==> src/rtl/hazard_pkg.sv <==
// Shared definitions for the hazard controller: FSM state encoding and
// default widths/limits. Used by hazard_ctrl and lu_detect.
package hazard_pkg;

    localparam int HAZARD_RA_W_DEF     = 5;
    localparam int HAZARD_MAX_WAIT_DEF = 15;

    // Encoding 2'd3 is deliberately unused; the FSM falls back to RUN from it.
    typedef enum logic [1:0] {
        ST_RUN      = 2'd0,
        ST_MEM_WAIT = 2'd1,
        ST_HALT     = 2'd2
    } hz_state_e;

endpackage

==> src/rtl/lu_detect.sv <==
// Load-use hazard comparator: flags an ID instruction that reads the register
// a load in EX is about to write. Register 0 never creates a hazard.
module lu_detect
    import hazard_pkg::*;
#(
    parameter int RA_W = HAZARD_RA_W_DEF
) (
    input  logic            ex_memread,
    input  logic [RA_W-1:0] ex_rt,
    input  logic [RA_W-1:0] id_rs,
    input  logic [RA_W-1:0] id_rt,
    input  logic            id_uses_rt,
    output logic            lu_hazard
);

    logic [RA_W-1:0] rs_match_bits;
    logic [RA_W-1:0] rt_match_bits;

    // Per-bit equality between the load destination and each ID source.
    generate
        for (genvar gi = 0; gi < RA_W; gi++) begin : g_cmp
            assign rs_match_bits[gi] = ~(ex_rt[gi] ^ id_rs[gi]);
            assign rt_match_bits[gi] = ~(ex_rt[gi] ^ id_rt[gi]);
        end
    endgenerate

    assign lu_hazard = ex_memread && (|ex_rt) &&
                       ((&rs_match_bits) || (id_uses_rt && (&rt_match_bits)));

endmodule

==> src/rtl/hazard_ctrl.sv <==
// Pipeline hazard controller: load-use stalls, branch/jump redirects,
// data-memory wait with timeout, and debug halt/resume.
// Optional performance counters (stall_cnt, flush_cnt) are built when the
// macro HAZARD_CTRL_PERF_EN is defined; otherwise those ports do not exist.
module hazard_ctrl
    import hazard_pkg::*;
#(
    parameter int RA_W     = HAZARD_RA_W_DEF,
    parameter int MAX_WAIT = HAZARD_MAX_WAIT_DEF
) (
    input  logic            clk,
    input  logic            reset,
    input  logic [RA_W-1:0] id_rs,
    input  logic [RA_W-1:0] id_rt,
    input  logic            id_uses_rt,
    input  logic            ex_memread,
    input  logic [RA_W-1:0] ex_rt,
    input  logic            branch,
    input  logic            jump,
    input  logic            dmem_busy,
    input  logic            halt_req,
    input  logic            resume,
    output logic            if_write,
    output logic            id_write,
    output logic            ex_write,
    output logic            mem_write,
    output logic            pc_redirect,
    output logic            ex_bubble,
    output logic [1:0]      state,
    output logic            halted,
`ifdef HAZARD_CTRL_PERF_EN
    output logic [31:0]     stall_cnt,
    output logic [31:0]     flush_cnt,
`endif
    output logic            timeout_err
);

    localparam int WC_W = (MAX_WAIT > 0) ? $clog2(MAX_WAIT + 1) : 1;

    hz_state_e       state_reg, state_next;
    logic [WC_W-1:0] wait_cnt_reg, wait_cnt_next;
    logic            timeout_err_reg, timeout_err_next;
    logic            lu_hazard;

    lu_detect #(.RA_W(RA_W)) u_lu_detect (
        .ex_memread (ex_memread),
        .ex_rt      (ex_rt),
        .id_rs      (id_rs),
        .id_rt      (id_rt),
        .id_uses_rt (id_uses_rt),
        .lu_hazard  (lu_hazard)
    );

    // State, wait counter and sticky timeout flag; reset aborts any state at once.
    always_ff @(posedge clk or negedge reset) begin
        if (!reset) begin
            state_reg       <= ST_RUN;
            wait_cnt_reg    <= '0;
            timeout_err_reg <= 1'b0;
        end else begin
            state_reg       <= state_next;
            wait_cnt_reg    <= wait_cnt_next;
            timeout_err_reg <= timeout_err_next;
        end
    end

    // Next state and pipeline controls. Outputs are forced safe while reset is low.
    // The cycle a halt request is accepted is frozen so no instruction slips past.
    always_comb begin
        state_next       = state_reg;
        wait_cnt_next    = wait_cnt_reg;
        timeout_err_next = timeout_err_reg;
        if_write         = 1'b0;
        id_write         = 1'b0;
        ex_write         = 1'b0;
        mem_write        = 1'b0;
        pc_redirect      = 1'b0;
        ex_bubble        = 1'b0;
        halted           = 1'b0;
        if (!reset) begin
            ex_bubble = 1'b1;
        end else begin
            case (state_reg)
                ST_RUN: begin
                    wait_cnt_next = '0;
                    if (dmem_busy) begin
                        state_next = ST_MEM_WAIT;
                    end else if (halt_req) begin
                        state_next = ST_HALT;
                    end else if (lu_hazard) begin
                        ex_bubble = 1'b1;
                        ex_write  = 1'b1;
                        mem_write = 1'b1;
                    end else begin
                        if_write    = 1'b1;
                        id_write    = 1'b1;
                        ex_write    = 1'b1;
                        mem_write   = 1'b1;
                        pc_redirect = branch || jump;
                    end
                end
                ST_MEM_WAIT: begin
                    if (!dmem_busy) begin
                        state_next    = ST_RUN;
                        wait_cnt_next = '0;
                    end else if (wait_cnt_reg == WC_W'(MAX_WAIT)) begin
                        state_next       = ST_HALT;
                        wait_cnt_next    = '0;
                        timeout_err_next = 1'b1;
                    end else begin
                        wait_cnt_next = wait_cnt_reg + WC_W'(1);
                    end
                end
                ST_HALT: begin
                    halted = 1'b1;
                    if (resume) begin
                        state_next = ST_RUN;
                    end
                end
                default: begin
                    state_next = ST_RUN;
                end
            endcase
        end
    end

    assign state       = state_reg;
    assign timeout_err = timeout_err_reg;

`ifdef HAZARD_CTRL_PERF_EN
    logic [31:0] stall_cnt_reg;
    logic [31:0] flush_cnt_reg;

    // Free-running event counters: frozen-fetch cycles outside HALT, and redirects.
    always_ff @(posedge clk or negedge reset) begin
        if (!reset) begin
            stall_cnt_reg <= '0;
            flush_cnt_reg <= '0;
        end else begin
            if (!if_write && (state_reg != ST_HALT)) begin
                stall_cnt_reg <= stall_cnt_reg + 32'd1;
            end
            if (pc_redirect) begin
                flush_cnt_reg <= flush_cnt_reg + 32'd1;
            end
        end
    end

    assign stall_cnt = stall_cnt_reg;
    assign flush_cnt = flush_cnt_reg;
`endif

endmodule

==> config.mk <==
export PLATFORM = ihp-sg13g2
export DESIGN_NAME = hazard_ctrl
export DESIGN_NICKNAME = d
export VERILOG_FILES = /design/src/rtl/hazard_pkg.sv /design/src/rtl/lu_detect.sv /design/src/rtl/hazard_ctrl.sv
export SDC_FILE = /design/constraint.sdc
export NUM_CORES = 1
export LEC_CHECK = 0
export ABC_AREA = 1
export BUFFER_PORTS_ARGS = -buffer_cell sg13g2_buf_2
export CAP_MARGIN = 10
export CORE_AREA = 18 18 81 84
export CTS_CLUSTER_SIZE = 4
export DETAILED_ROUTE_END_ITERATION = 7
export DIE_AREA = 0 0 99 102
export PLACE_DENSITY = 0.51
export SYNTH_ARGS = -nofsm -noshare
export SYNTH_HDL_FRONTEND = slang
export SYNTH_SLANG_ARGS = --single-unit
==> constraint.sdc <==
create_clock -name clk -period 1.6 [get_ports clk]
set_input_delay 0.48 -clock clk [delete_from_list [all_inputs] [get_ports clk]]
set_output_delay 0.48 -clock clk [all_outputs]
set_load 0.005 [all_outputs]
Word level (Yosys, flattened, before mapping)
Cells that the tools add are included.
W data, S select, Z words.
{"block": "word_totals", "ff_bits": 7, "in_bits": 24, "out_inout_bits": 10}
{"block": "op_classes", "add_sub_neg": 1, "eq_ne": 6, "n_mux": 30, "bitwise_logic": 20, "n_reduce_logical": 13}
{"operator": "$mux W1", "n": 21}
{"operator": "$mux W2", "n": 5}
{"operator": "$not A1 Y1", "n": 10}
{"operator": "$reduce_and A5 Y1", "n": 2}
{"operator": "$xor A1 B1 Y1", "n": 10}
{"operator": "$mux W4", "n": 2}
{"operator": "$pmux W4 S2", "n": 1}
{"operator": "$reduce_and A4 Y1", "n": 2}
{"operator": "$ne A3 B3 Y1 const B", "n": 2}
{"operator": "$pmux W2 S3", "n": 1}
{"operator": "$reduce_or A5 Y1", "n": 1}
{"operator": "$add A4 B1 Y4 const B", "n": 1}
{"operator": "$eq A4 B4 Y1 const B", "n": 1}
{"operator": "$logic_and A1 B1 Y1", "n": 3}
{"operator": "$eq A2 B1 Y1 const B", "n": 1}
{"operator": "$eq A2 B2 Y1 const B", "n": 1}
{"operator": "$logic_not A2 Y1", "n": 1}
{"operator": "$logic_or A1 B1 Y1", "n": 2}
{"operator": "$ne A2 B2 Y1 const B", "n": 1}
{"operator": "$reduce_and A2 Y1", "n": 1}
{"operator": "$reduce_bool A2 Y1", "n": 1}

Logic depth before layout (Yosys ltp)
Gate-level depths: netlist of run 1.
{"block": "logic_depth", "ltp_word": 11, "ltp_mapped": 10, "ltp_nobuf": 9}

By module
A second synthesis of run 1 with hierarchy kept.
{"block": "unflattened", "hier_cells": 94, "hier_area_um2": 1070.5}
{"mod": "hazard_ctrl", "n_inst": 1, "cells_each": 61, "area_per_inst_um2": 774.7, "seq_area_each_um2": 342.9}
{"mod": "lu_detect", "n_inst": 1, "cells_each": 33, "area_per_inst_um2": 295.7, "seq_area_each_um2": 0.0}

Worst setup path before layout of run 1
No wires, ideal clock.
{"block": "synth_path", "kind": "input to output", "start": "input port dmem_busy", "end": "output port if_write", "arrival_time_ns": 0.968, "slack_ns": 0.152, "cell_stages": 6, "path_cell_list": "nor3_2 nor2b_2 and2_2 nand2_2 inv_1 buf_1"}
{"block": "synth_between", "elab_chain_cells": 3}
{"item": "start, declared", "line_no": "hazard_ctrl.sv:20", "rtl": "input logic dmem_busy,"}
{"item": "$mux W1 (3 in series)"}
{"item": "end, declared", "line_no": "hazard_ctrl.sv:23", "rtl": "output logic if_write,"}
No other way between the ends.

Final worst setup path of run 1
{"block": "layout_path", "start": "input port dmem_busy", "end": "output port pc_redirect"}
{"block": "layout_between", "elab_chain_cells": 3}
{"item": "$mux W1", "line_no": "hazard_ctrl.sv:86", "rtl": "if (dmem_busy) begin"}
{"item": "$mux W1", "line_no": "hazard_ctrl.sv:83", "rtl": "case (state_reg)"}
{"item": "$mux W1", "line_no": "hazard_ctrl.sv:80", "rtl": "if (!reset) begin"}
{"item": "end, declared", "line_no": "hazard_ctrl.sv:27", "rtl": "output logic pc_redirect,"}
No other way between the ends.

==> results of run 1 <==
power breakdown:
group | total, mW | internal [mW] | switching [mW]
clock | 0.0807 | 0.0389 | 0.0416
combinational | 0.185 | 0.0959 | 0.0895
sequential | 0.324 | 0.292 | 0.0319
worst max-delay path, stage by stage:
cell     delay (ns)
buf_2          0.07
nor3_2         0.11
nor2b_2        0.13
and2_2         0.11
nand2_2        0.07
nor2b_2        0.05
buf_2          0.08
cell families after synthesis:
family | after synthesis
and+or+nand+nor | 46
buffers and inverters | 15
AOI/OAI and AO/OA | 11
xor gates and xnor gates | 7
DFF | 7
final cells by class:
cell class,instances,share of cell area [%]
clock buffers,3,1.86
clock inverters,1,0.372
inverters,13,4.96
multi-input cells,64,42.4
flip-flops and latches,7,23.4
repair buffers,37,26.9
metal layers:
layer	wire, um	vias to the layer above	global-route usage, %
Metal4	31	0	0
Metal1	-	350	-
Metal5	0	-	0
Metal2	1320	247	8.37
Metal3	1130	6	6.09
how the worst max path moves through the flow:
stage / from / end / cells past startpoint
final: dmem_busy / pc_redirect / 7
after global routing: id_rt[1] / ex_bubble / 9
after CTS: ex_rt[3] / if_write / 11
after detailed placement: ex_rt[3] / if_write / 11
after global placement: ex_rt[3] / pc_redirect / 7
after floorplan: dmem_busy / if_write / 6
cells in the final DEF (no fill, tap or decap):
| cell type | Yosys | routed |
|---|---|---|
| buf_2 | 0 | 33 |
| nand2_1 | 16 | 15 |
| inv_1 | 13 | 13 |
| nor2_1 | 11 | 11 |
| xnor2_1 | 7 | 7 |
| dfrbpq_1 | 7 | 7 |
| o21ai_1 | 6 | 6 |
| nand2_2 | 5 | 6 |
| a21oi_1 | 5 | 5 |
| buf_1 | 2 | 4 |
| nor2b_2 | 2 | 2 |
| nand2b_1 | 2 | 2 |
| nand3_1 | 2 | 2 |
| nor2_2 | 2 | 2 |
| buf_8 | 0 | 2 |
| nor3_2 | 1 | 1 |
| and2_2 | 1 | 1 |
| nor4_2 | 0 | 1 |
| inv_2 | 0 | 1 |
| or2_1 | 1 | 1 |
| nand3b_1 | 1 | 1 |
| nand4_1 | 1 | 1 |
| buf_16 | 0 | 1 |
what timing repair did:
item	in CTS	in global routing
hold buffers	0	0
setup buffers	0	2
endpoints found under the setup margin	0	4
resized for setup	0	7
==> impl_summary.md, run 1 <==
Layout
The flip-flop count of the largest register after layout is 4. Of the cells placed in the final design, the portion with a size suffix greater than 1 is about 40%. The final net count is 150. The area added between synthesis and finish is 41.4%. Once layout is complete, the cells apart from fillers number 125.

The final core utilization is 36.5%. The register area is ~340 sq um. The area used by multi-input combinational logic is between 600 and 700 sq um.

The number of antenna diodes in the final layout is 0. The fill cell total of the finished layout is between 200 and 300. The finished cells cover approximately 1500 sq um.

Drt
In the routed design, unresolved DRC markers number 0. The count of vias placed by the detailed router is 603. The number of nets still failing antenna checks after routing is 0. The initial detailed-routing violation count is 43. The first detailed-routing pass took 4 iterations. Summed over all layers, the routed wires come to around 2.5 mm. The wire length per cell is 19.8 um. The via-per-instance ratio is between 4 and 5.

Timing
Setup slack on the critical path of the routed design comes to approximately 0.024 ns. The setup total negative slack is 0 ns. The hold violation count in the final report is 0. The final setup skew is ~0.0024 ns. In this run the tightest slew margin relative to its limit is between 90% and 100%. The max-slew violation total from the final report is 0. Subtracting the final worst setup slack from the clock period gives approximately 1.6 ns.

Setup repair after global routing could not meet its margin everywhere. Final hold analysis gives a worst-case slack of roughly 0.28 ns. The maximum clock frequency is between 600 and 700 MHz. The final number of setup-violating endpoints is 0. The number of max-fanout violations in the final report came to 0. The actual transition at the worst max-transition pin is 0.175 ns.

Of the available clock period, the critical path in the final layout requires between 90% and 100%.

Logic synthesis
The total of flip-flops plus latches after synthesis is 7. For this run, the number of Yosys warnings is 1. Measured against the total synthesized area, the mux share comes to 0%. Dividing the synthesized area by the synthesized cell count gives about 12 sq um.

After synthesis, the largest family of logic cells by area is simple AND/OR/NAND/NOR gates. The most used flip-flop cell after synthesis is dfrbpq_1. The net count of the mapped netlist is 110. The largest total area in the synthesized netlist belongs to dfrbpq_1.

Ranked by total cell area, the synthesized netlist is headed by dfrbpq_1 33%, nand2_1 11%, xnor2_1 9.8%. The xor/xnor share of the synthesized area is under 10%. The area fraction in compound gates after synthesis is around 9.6%. Synthesis instantiated 19 different standard cells from the library. The most common cell in the synthesized netlist is nand2_1. The fraction of post-synthesis cell area in the top cell type by area is about a third. Summing the areas of all and, or, nand and nor instances in the mapped netlist gives ~39% of the synthesized area.

Synthesis produced a netlist whose cell count is 86. Sequential cells were found to cover between 30% and 40% of the synthesized design area. By count the netlist is led by 16 x nand2_1, 13 x inv_1, 11 x nor2_1. The cell area that synthesis handed to floorplanning was 1030 sq um.

Worst setup path
Data on the critical path arrives at its endpoint at ~1.1 ns. The logic depth of the worst register-to-register path is 7. The largest fanout on the critical path is 3. The type of the worst setup path is input pin to primary output. STA classifies the critical path endpoint as a primary output.

Data on the critical path is required at its endpoint by between 1 and 1.5 ns. In this run the critical register-to-register path is launched from state[1]. The minimum setup slack among reg-to-reg paths is ~0.7 ns. The worst register-to-register path ends at state[0]. STA classifies the critical path startpoint as an input pin.

Die
The number of placement rows is 17. Measured along the y axis, the die boundary spans between 100 and 150 um. The initial core utilization is 25.8%. The number of I/O pins is 34. The region available for standard cell placement spans approximately 4000 sq um.

The area of the die is approximately 10000 sq um. The x dimension of the die is approximately 100 um. The number of well-tap cells placed is 0.

Global routing
The first global-routing pass estimated slightly below 4 mm of wire. Summed over all layers, the global routing overflow is 0. The maximum number of pins on one net before global-route repair is 8.

In the global route stage, overall resource usage came out at 3.57%. The number of antenna violations at the first check in global routing is 0. The via count of the first global-routing pass was roughly 660.

Placed design
The total cell area at the placement stage is ~1300 sq um. The half-perimeter wire length after placement is between 2 and 2.5 mm. At the end of routability-driven placement, the weighted congestion stood at roughly 0.54.

In this run the tool buffered the top-level ports with 33 buffer cells. The number of placed cells counting well taps is 119. The worst setup slack after placement is between 0.005 and 0.006 ns.

Power
The total power is around 590 uW. The total power divided by cell area is about 400 nW/um^2. The leakage power total is 166 nW. The maximum ir drop on the vdd rail is 0.00163 V.

Clock tree
Buffers inserted during clock tree synthesis total 3. The root buffer selected by CTS is buf_2. The clock insertion delay at the later pin of the skew report is around 0.15 ns. Clock-pin slew was measured on the worst setup and hold paths at ~0.050 ns.

In this run the number of H-tree levels came out at 1. Clock tree synthesis found a total of 7 sinks. The clock tree from TritonCTS is done. The maximum buffer depth of the clock tree is 2.

Run
The max-cap check violation count is 0.

Worst hold path
The worst hold path stage count is 2. The worst hold path begins at timeout_err. The hold path endpoint is timeout_err. The min-delay analysis places its worst path in the category register to register.

Outcome
The flow ran to the end, and the final reports show no timing, DRC or antenna violations.
(Power assumes the default switching activity.)
==> inputs of run 2 (changes only) <==
Settings changed: ABC_AREA 1 to not set, CTS_CLUSTER_SIZE 4 to not set, PLACE_DENSITY 0.51 to 0.49.
==> run 2 against run 1 <==
Effect of this change: the flow now finishes with violations (negative setup slack); non-clock buffer count grew 5; count of clock-buffer cells in the layout is the same; flip-flop and latch count is the same; register-to-register slack lost 0.06 ns; synthesized cell count shrank 23%; global-route usage is essentially flat; largest cell class unchanged; largest power group unchanged; highest routed layer unchanged.
==> impl_summary.md, run 2 <==
Layout
The ratio of cells with drive above 1 in the final layout is 39.1% (-0.91 points). In the layout the commonest cells are 33 x buf_2, 9 x o21ai_1. The number of standard cells in the final layout excluding fillers is 110 (-12%). Leaving out fill and tap cells, the most frequent cell in the layout is buf_2. The area added between synthesis and finish is 53.7%. The flip-flop count of the largest register after layout is 4 (unchanged). The total inserted antenna cells is 0 (unchanged). The final net count is 135 (-10%).

Worst setup path
The largest fanout on the critical path is 3 (unchanged). The worst setup path is captured at a primary output. The required time of the critical path is 1.12 ns (about the same). For this design, the slowest cell found on the critical path is nor4_2.

The worst setup path is of the input pin to primary output kind. The critical path data arrival time was 1.19 ns (+0.09 ns). The critical path goes through buf_8, xor2_1, nor4_2, nand3_1, a21oi_2, a21o_1, buf_2. The largest incremental delay on the critical path was 0.14 ns (about the same). STA classifies the critical path startpoint as an input pin.

Timing
The hold violation count in the final report is 0 (unchanged). Setup repair after global routing could not meet its margin everywhere. The tightest slew margin relative to the limit is 91.8% (-1.2 points). The setup total negative slack is -0.157 ns (-0.157 ns). The number of max-fanout violations in the final report came to 0 (unchanged). The post-route worst hold slack is 0.290 ns (+0.00714 ns).

The maximum clock frequency is 597 MHz (-5.9%). The final critical-path share of the clock period is 105% (+6.2 points). The final number of setup-violating endpoints came to 4 (+4). The worst path setup slack after routing came to -0.0749 ns (-0.0990 ns). The final setup skew came to 0.000899 ns (-0.00149 ns).

The actual transition at the worst max-transition pin is 0.205 ns (+0.0301 ns). The max-slew violation total from the final report is 0 (unchanged). The shortest clock period the worst path allows after layout is 1.67 ns (+0.0990 ns).

Global routing
The first-pass GRT wire length is 3.87 mm (-1.8%). The remaining global-route overflow is 0 (unchanged). The number of antenna violations at the first check in global routing was 0 (unchanged). The via count of the first global-routing pass was 617 (-6.4%). The maximum number of pins on one net before global-route repair was 9 (+1).

The total global-route track usage came to 3.60% (+0.031 points).

Power
The total power came to 440 uW (-26%). The switching share of power came to 20.9% (-6.7 points). The leakage power total is 165 nW (-1.1%). The power share of the clock group is 17.8% (+4.1 points). The total power divided by cell area is 301 nW/um^2 (-25%).

The share of power burned in registers came to 58.7% (+3.8 points). The internal power is 348 uW (-19%). The switching power summed over all nets is 91.8 uW (-44%). The maximum ir drop on the vdd rail is 0.000798 V (-51%). The combinational share of power is 23.5% (-7.9 points).

Logic synthesis
The proportion of synthesized chip area in sequential cells is 36.1% (+3.0 points). The netlist area before placement is 949 sq um (-8.2%). The top cell type by total area after synthesis is dfrbpq_1. The gate count of the mapped netlist was 66 (-23%). The total of flip-flops plus latches after synthesis is 7 (unchanged). By area the synthesized netlist is led by dfrbpq_1 36%, xor2_1 11%, o21ai_1 8.6%.

The most common cell in the synthesized netlist is o21ai_1. In the synthesized netlist, the cells that appear most often are 9 x o21ai_1, 7 x dfrbpq_1, 7 x nand2_1, 7 x xor2_1. The net count of the mapped netlist is 90 (-18%).

The number of warnings printed during yosys synthesis is 1 (unchanged). The fraction of post-synthesis cell area in the top cell type by area came to 36.1% (+3.0 points). The distinct cell type count of the synthesized netlist is 21 (+2). The most used flip-flop cell after synthesis is dfrbpq_1.

The mean area per synthesized cell is 14.4 sq um (+20%).

Clock tree
The number of levels in the clock H-tree is 1 (unchanged). The clock insertion delay at the later pin of the skew report is 0.15 ns (about the same). The clock sink total is 7 (unchanged). The maximum buffer depth of the clock tree is 2 (unchanged). CTS placed an instance of buf_2 at the clock tree root. The number of buffers created by CTS is 3 (unchanged). The post-cts hold buffer count is 0 (unchanged). The clock tree from TritonCTS is done.

The clock slew at the register clock pins of the worst setup and hold paths is 0.04 ns (about the same).

Die
The number of I/O pins is 34 (unchanged). The vertical extent of the die is 102 um (unchanged). The area of the core region is 4010 sq um (unchanged). The area of the die is 10100 sq um (unchanged). The number of placement rows is 17 (unchanged).

The initial core utilization is 23.7% (-2.1 points). The number of well-tap cells placed is 0 (unchanged). The x dimension of the die is 99 um (unchanged).

Placed design
The worst setup slack after placement is -0.101 ns (-0.106 ns). The number of placed cells counting well taps was 105 (-12%). The routability congestion estimate was 0.555 (+3.7%). The half-perimeter wire length after placement is 2.09 mm (-0.36%). The count of port buffers added during placement is 33 (unchanged).

Drt
The first-pass iteration count of the detailed router is 4 (unchanged). The count of unresolved DRC violations after routing is 0 (unchanged). The via-per-instance ratio is 5.42 (+12%). The number of nets still failing antenna checks after routing is 0 (unchanged). The wire length per cell is 23.1 um (+16%). The final wirelength is 2.54 mm (+2.3%). The initial detailed-routing violation count is 42 (-2.3%). The count of vias placed by the detailed router is 596 (-1.2%).

Run
The max-cap check violation count is 0 (unchanged).

Worst hold path
The class of the most critical hold timing path is register to register.

Outcome
The flow ran to the end, but the final reports show violations. The checks that failed: negative setup slack.
## run 2: cells by family (layout without fill, tap and decap cells)
| group | count (synthesis) | in the layout | share of synthesized area (%) |
|---|---|---|---|
| flops | 7 | 7 | 36.1 |
| buf+inv | 7 | 51 | 4.40 |
| simple gates | 26 | 26 | 26.4 |
| xor+xnor | 10 | 10 | 15.3 |
| mux | 1 | 1 | 1.91 |
| compound gates | 15 | 15 | 15.9 |
## run 2: layout make-up
cell class,count,area (sq um)
Clock buffer,3,27.2
Sequential cell,7,343
Clock inverter,1,5.44
Inverter,5,27.2
Timing Repair Buffer,42,484
Multi-Input combinational cell,52,572
Fill cell,279,2550
## run 2: worst paths after layout
path	startpoint	end	slack, ns	cells past startpoint
min in group asynchronous	reset	wait_cnt_reg[3]	0.89	3
hold / removal	timeout_err	timeout_err	0.29	1
setup reg to reg	state[0]	wait_cnt_reg[1]	0.63	5
hold reg to reg	timeout_err	timeout_err	0.29	1
max in group asynchronous	reset	wait_cnt_reg[1]	0.69	3
setup / recovery	id_rt[3]	ex_bubble	-0.07	7
## run 2: repair_timing
action	CTS	global route
setup endpoints to repair	4	4
resized for setup	6	3
pin swaps	10	9
setup buffers	1	0
## run 2: layer usage
metal | vias to the layer above | global-route usage, % | wire (um)
Metal1 | 319 | - | -
Metal2 | 271 | 7.52 | 1090
Metal3 | 6 | 6.87 | 1410
Metal4 | 0 | 0 | 36
Metal5 | - | 0 | 0
## run 2: worst max-delay path: cells and delay by family
family / cells / cell delay, ns
and+or+nand+nor: 2 / 0.25
xor gates and xnor gates: 1 / 0.10
AOI/OAI and AO/OA: 2 / 0.23
buffers and inverters: 2 / 0.14
## run 2: power groups by stage
stage	clock [mW]	sequential, mW	combinational [mW]
floorplan	0	0.262	0.0364
global route	0.0902	0.259	0.112
global placement	0	0.261	0.0868
CTS	0.0824	0.258	0.0990
detailed placement	0	0.260	0.0885
finish	0.0782	0.258	0.103
## run 2: metrics by stage
stage                     utilization, %  cell area (sq um)
after global placement              32.3               1290
after global routing                36.4               1460
after floorplan                        -                949
final                               36.4               1460
after CTS                           35.4               1420
after detailed placement            32.3               1290
==> inputs of run 3 (changes only) <==
Settings changed: GPL_TIMING_DRIVEN set to 0.
==> run 3 against run 2 <==
Effect of this change: the run still ends with negative setup slack unresolved; cell area increased by 2.0%; core utilization grew 0.72 points; total power up 0.40%; maximum frequency decreased by 0.91%; die area stayed put; register-to-register slack better by 0.03 ns; sequential power about the same; first-iteration DRC count shrank 19%; combinational power is essentially flat; count of clock-buffer cells in the layout unchanged.
==> impl_summary.md, run 3 (same netlist as run 2, synthesis figures left out) <==
Placed design
The routability congestion estimate is 0.545 (-1.9%). The number of placed cells counting well taps is 103 (-1.9%). The count of port buffers added during placement is 33 (unchanged). The worst setup slack after placement was -0.353 ns (-0.252 ns). The half-perimeter wire length after placement came to 2.05 mm (-1.8%). The total cell area at the placement stage is 1280 sq um (-1.3%).

Power
The switching share of power is 20.6% (-0.24 points). The total power divided by cell area is 297 nW/um^2 (-1.6%). The share of power burned in registers was 58.3% (-0.4 points). The power share of the clock group is 17.8% (about the same). The internal power came to 350 uW (+0.70%). The switching power summed over all nets is 91.1 uW (-0.77%). The leakage power total was 166 nW (+0.94%). The combinational share of power came to 24.0% (+0.5 points). The maximum ir drop on the vdd rail was 0.00105 V (+32%). The total power is 441 uW (+0.40%).

Timing
The maximum clock frequency is 592 MHz (-0.91%). The actual transition at the worst max-transition pin is 0.151 ns (-0.0542 ns). The shortest clock period the worst path allows after layout came to 1.69 ns (+0.0153 ns). Setup repair after global routing could not meet its margin everywhere. The post-route worst hold slack is 0.284 ns (-0.00608 ns).

The final setup skew is 0.00160 ns (+0.000701 ns). The final critical-path share of the clock period is 106% (+0.96 points). The tightest slew margin relative to the limit came to 94.0% (+2.2 points). The setup total negative slack came to -0.270 ns (-0.113 ns).

The number of max-fanout violations in the final report is 0 (unchanged). The final number of setup-violating endpoints was 4 (unchanged). The worst path setup slack after routing is -0.0903 ns (-0.0153 ns). The hold violation count in the final report is 0 (unchanged).

The max-slew violation total from the final report is 0 (unchanged).

Clock tree
The number of levels in the clock H-tree is 1 (unchanged). The maximum buffer depth of the clock tree is 2 (unchanged). The clock sink total is 7 (unchanged). The root buffer selected by CTS is buf_2.

The clock tree from TritonCTS is done. The clock slew at the register clock pins of the worst setup and hold paths was 0.04 ns (about the same). The clock insertion delay at the later pin of the skew report is 0.15 ns (about the same).

The number of buffers created by CTS was 3 (unchanged). The post-cts hold buffer count is 0 (unchanged).

Worst setup path
The type of the worst setup path is input pin to primary output. The count of buffer and inverter cells on the critical path is 2 (unchanged). The type of origin of the critical path is an input pin. The nature of the critical path endpoint is a primary output.

The signal on the critical path passes through buf_2, xor2_1, nor4_2, nand3_1, a21oi_2, a21o_1, buf_2. The required time of the critical path is 1.12 ns (about the same). The critical path data arrival time was 1.21 ns (+0.02 ns).

The largest incremental delay on the critical path is 0.12 ns (-0.02 ns). The largest fanout on the critical path is 3 (unchanged). The largest individual stage delay along the critical path comes from the cell nor4_2. The cell family contributing the most delay on the critical path is compound AO/OA/AOI/OAI gates. By instance count, the cell type seen most on the critical path is buf_2.

Layout
The flip-flop count of the largest register after layout came to 4 (unchanged). The total inserted antenna cells was 0 (unchanged). Relative to the synthesized area, the layout overhead comes to 56.8%. The number of standard cells in the final layout excluding fillers is 111 (+0.91%). The fill cell total of the finished layout is 269 (-3.6%).

The final core utilization came to 37.1% (+0.72 points). The leading cell type in the layout, fill and taps excluded is buf_2. The ratio of cells with drive above 1 in the final layout is 37.8% (-1.3 points). In the layout the commonest cells are 31 x buf_2, 10 x buf_1, 9 x o21ai_1.

The final net count was 136 (+0.74%). The cell area after layout is 1490 sq um (+2.0%).

Drt
The first-pass iteration count of the detailed router is 4 (unchanged). The initial detailed-routing violation count is 34 (-19%). The via-per-instance ratio is 5.10 (-5.9%). The number of nets still failing antenna checks after routing is 0 (unchanged). The final wirelength is 2.52 mm (-0.71%). The wire length per cell is 22.7 um (-1.6%). The count of unresolved DRC violations after routing is 0 (unchanged). The count of vias placed by the detailed router was 566 (-5.0%).

Worst hold path
The min-delay analysis places its worst path in the category register to register.

Die
The vertical extent of the die came to 102 um (unchanged). The initial core utilization is 23.7% (unchanged). The x dimension of the die is 99 um (unchanged). The area of the core region is 4010 sq um (unchanged). The number of well-tap cells placed is 0 (unchanged). The area of the die is 10100 sq um (unchanged). The number of I/O pins is 34 (unchanged). The number of placement rows was 17 (unchanged).

Global routing
The total global-route track usage is 3.57% (-0.031 points). The via count of the first global-routing pass is 604 (-2.1%). The remaining global-route overflow came to 0 (unchanged). The maximum number of pins on one net before global-route repair is 9 (unchanged). The number of antenna violations at the first check in global routing is 0 (unchanged). The first-pass GRT wire length was 3.86 mm (-0.18%).

Run
The max-cap check violation count is 0 (unchanged).

Outcome
The flow ran to the end, but the final reports show violations. The final reports fail on negative setup slack.
[run 3: changes by cell type in the layout (fill, tap and decap cells not counted), sizes merged]
cell  before  now
buf       45   46
[run 3: timing repair]
action | CTS | global route
endpoints found under the setup margin | 6 | 6
pin swaps | 8 | 6
setup buffers | 5 | 2
gates resized for setup | 13 | 3
[run 3: path summary, 6_finish.rpt]
| kind | cells past startpoint | slack [ns] | endpoint | startpoint |
|---|---|---|---|---|
| worst max-delay path | 7 | -0.09 | ex_bubble | ex_rt[0] |
| worst min-delay path | 1 | 0.28 | timeout_err | timeout_err |
| worst max register to register | 6 | 0.66 | wait_cnt_reg[1] | state[1] |
| worst min register to register | 1 | 0.28 | timeout_err | timeout_err |
| max in group asynchronous | 2 | 0.91 | wait_cnt_reg[3] | reset |
| min in group asynchronous | 2 | 0.63 | wait_cnt_reg[1] | reset |
[run 3: layout make-up]
type                    count  area [sq um]  area share, %
flip-flops and latches      7           343           23.0
multi-input cells          52           575           38.7
clock inverters             1          5.44          0.366
clock buffers               3          27.2           1.83
repair buffers             42           503           33.8
plain buffers               1          7.26          0.488
inverters                   5          27.2           1.83
[run 3: power groups by stage]
| stage | clock (mW) | combinational, mW | sequential, mW |
|---|---|---|---|
| 2_1_floorplan | 0 | 0.0364 | 0.262 |
| 3_3_place_gp | 0 | 0.0791 | 0.264 |
| 3_5_place_dp | 0 | 0.0867 | 0.260 |
| 4_1_cts | 0.0827 | 0.108 | 0.257 |
| 5_1_grt | 0.0915 | 0.117 | 0.258 |
| 6_report | 0.0784 | 0.106 | 0.257 |
[run 3: per-layer routing]
layer	vias to the layer above	wire, um	global-route usage [%]
Metal5	-	0	0
Metal2	238	1160	7.90
Metal3	4	1350	6.47
Metal1	324	-	-
Metal4	0	13	0
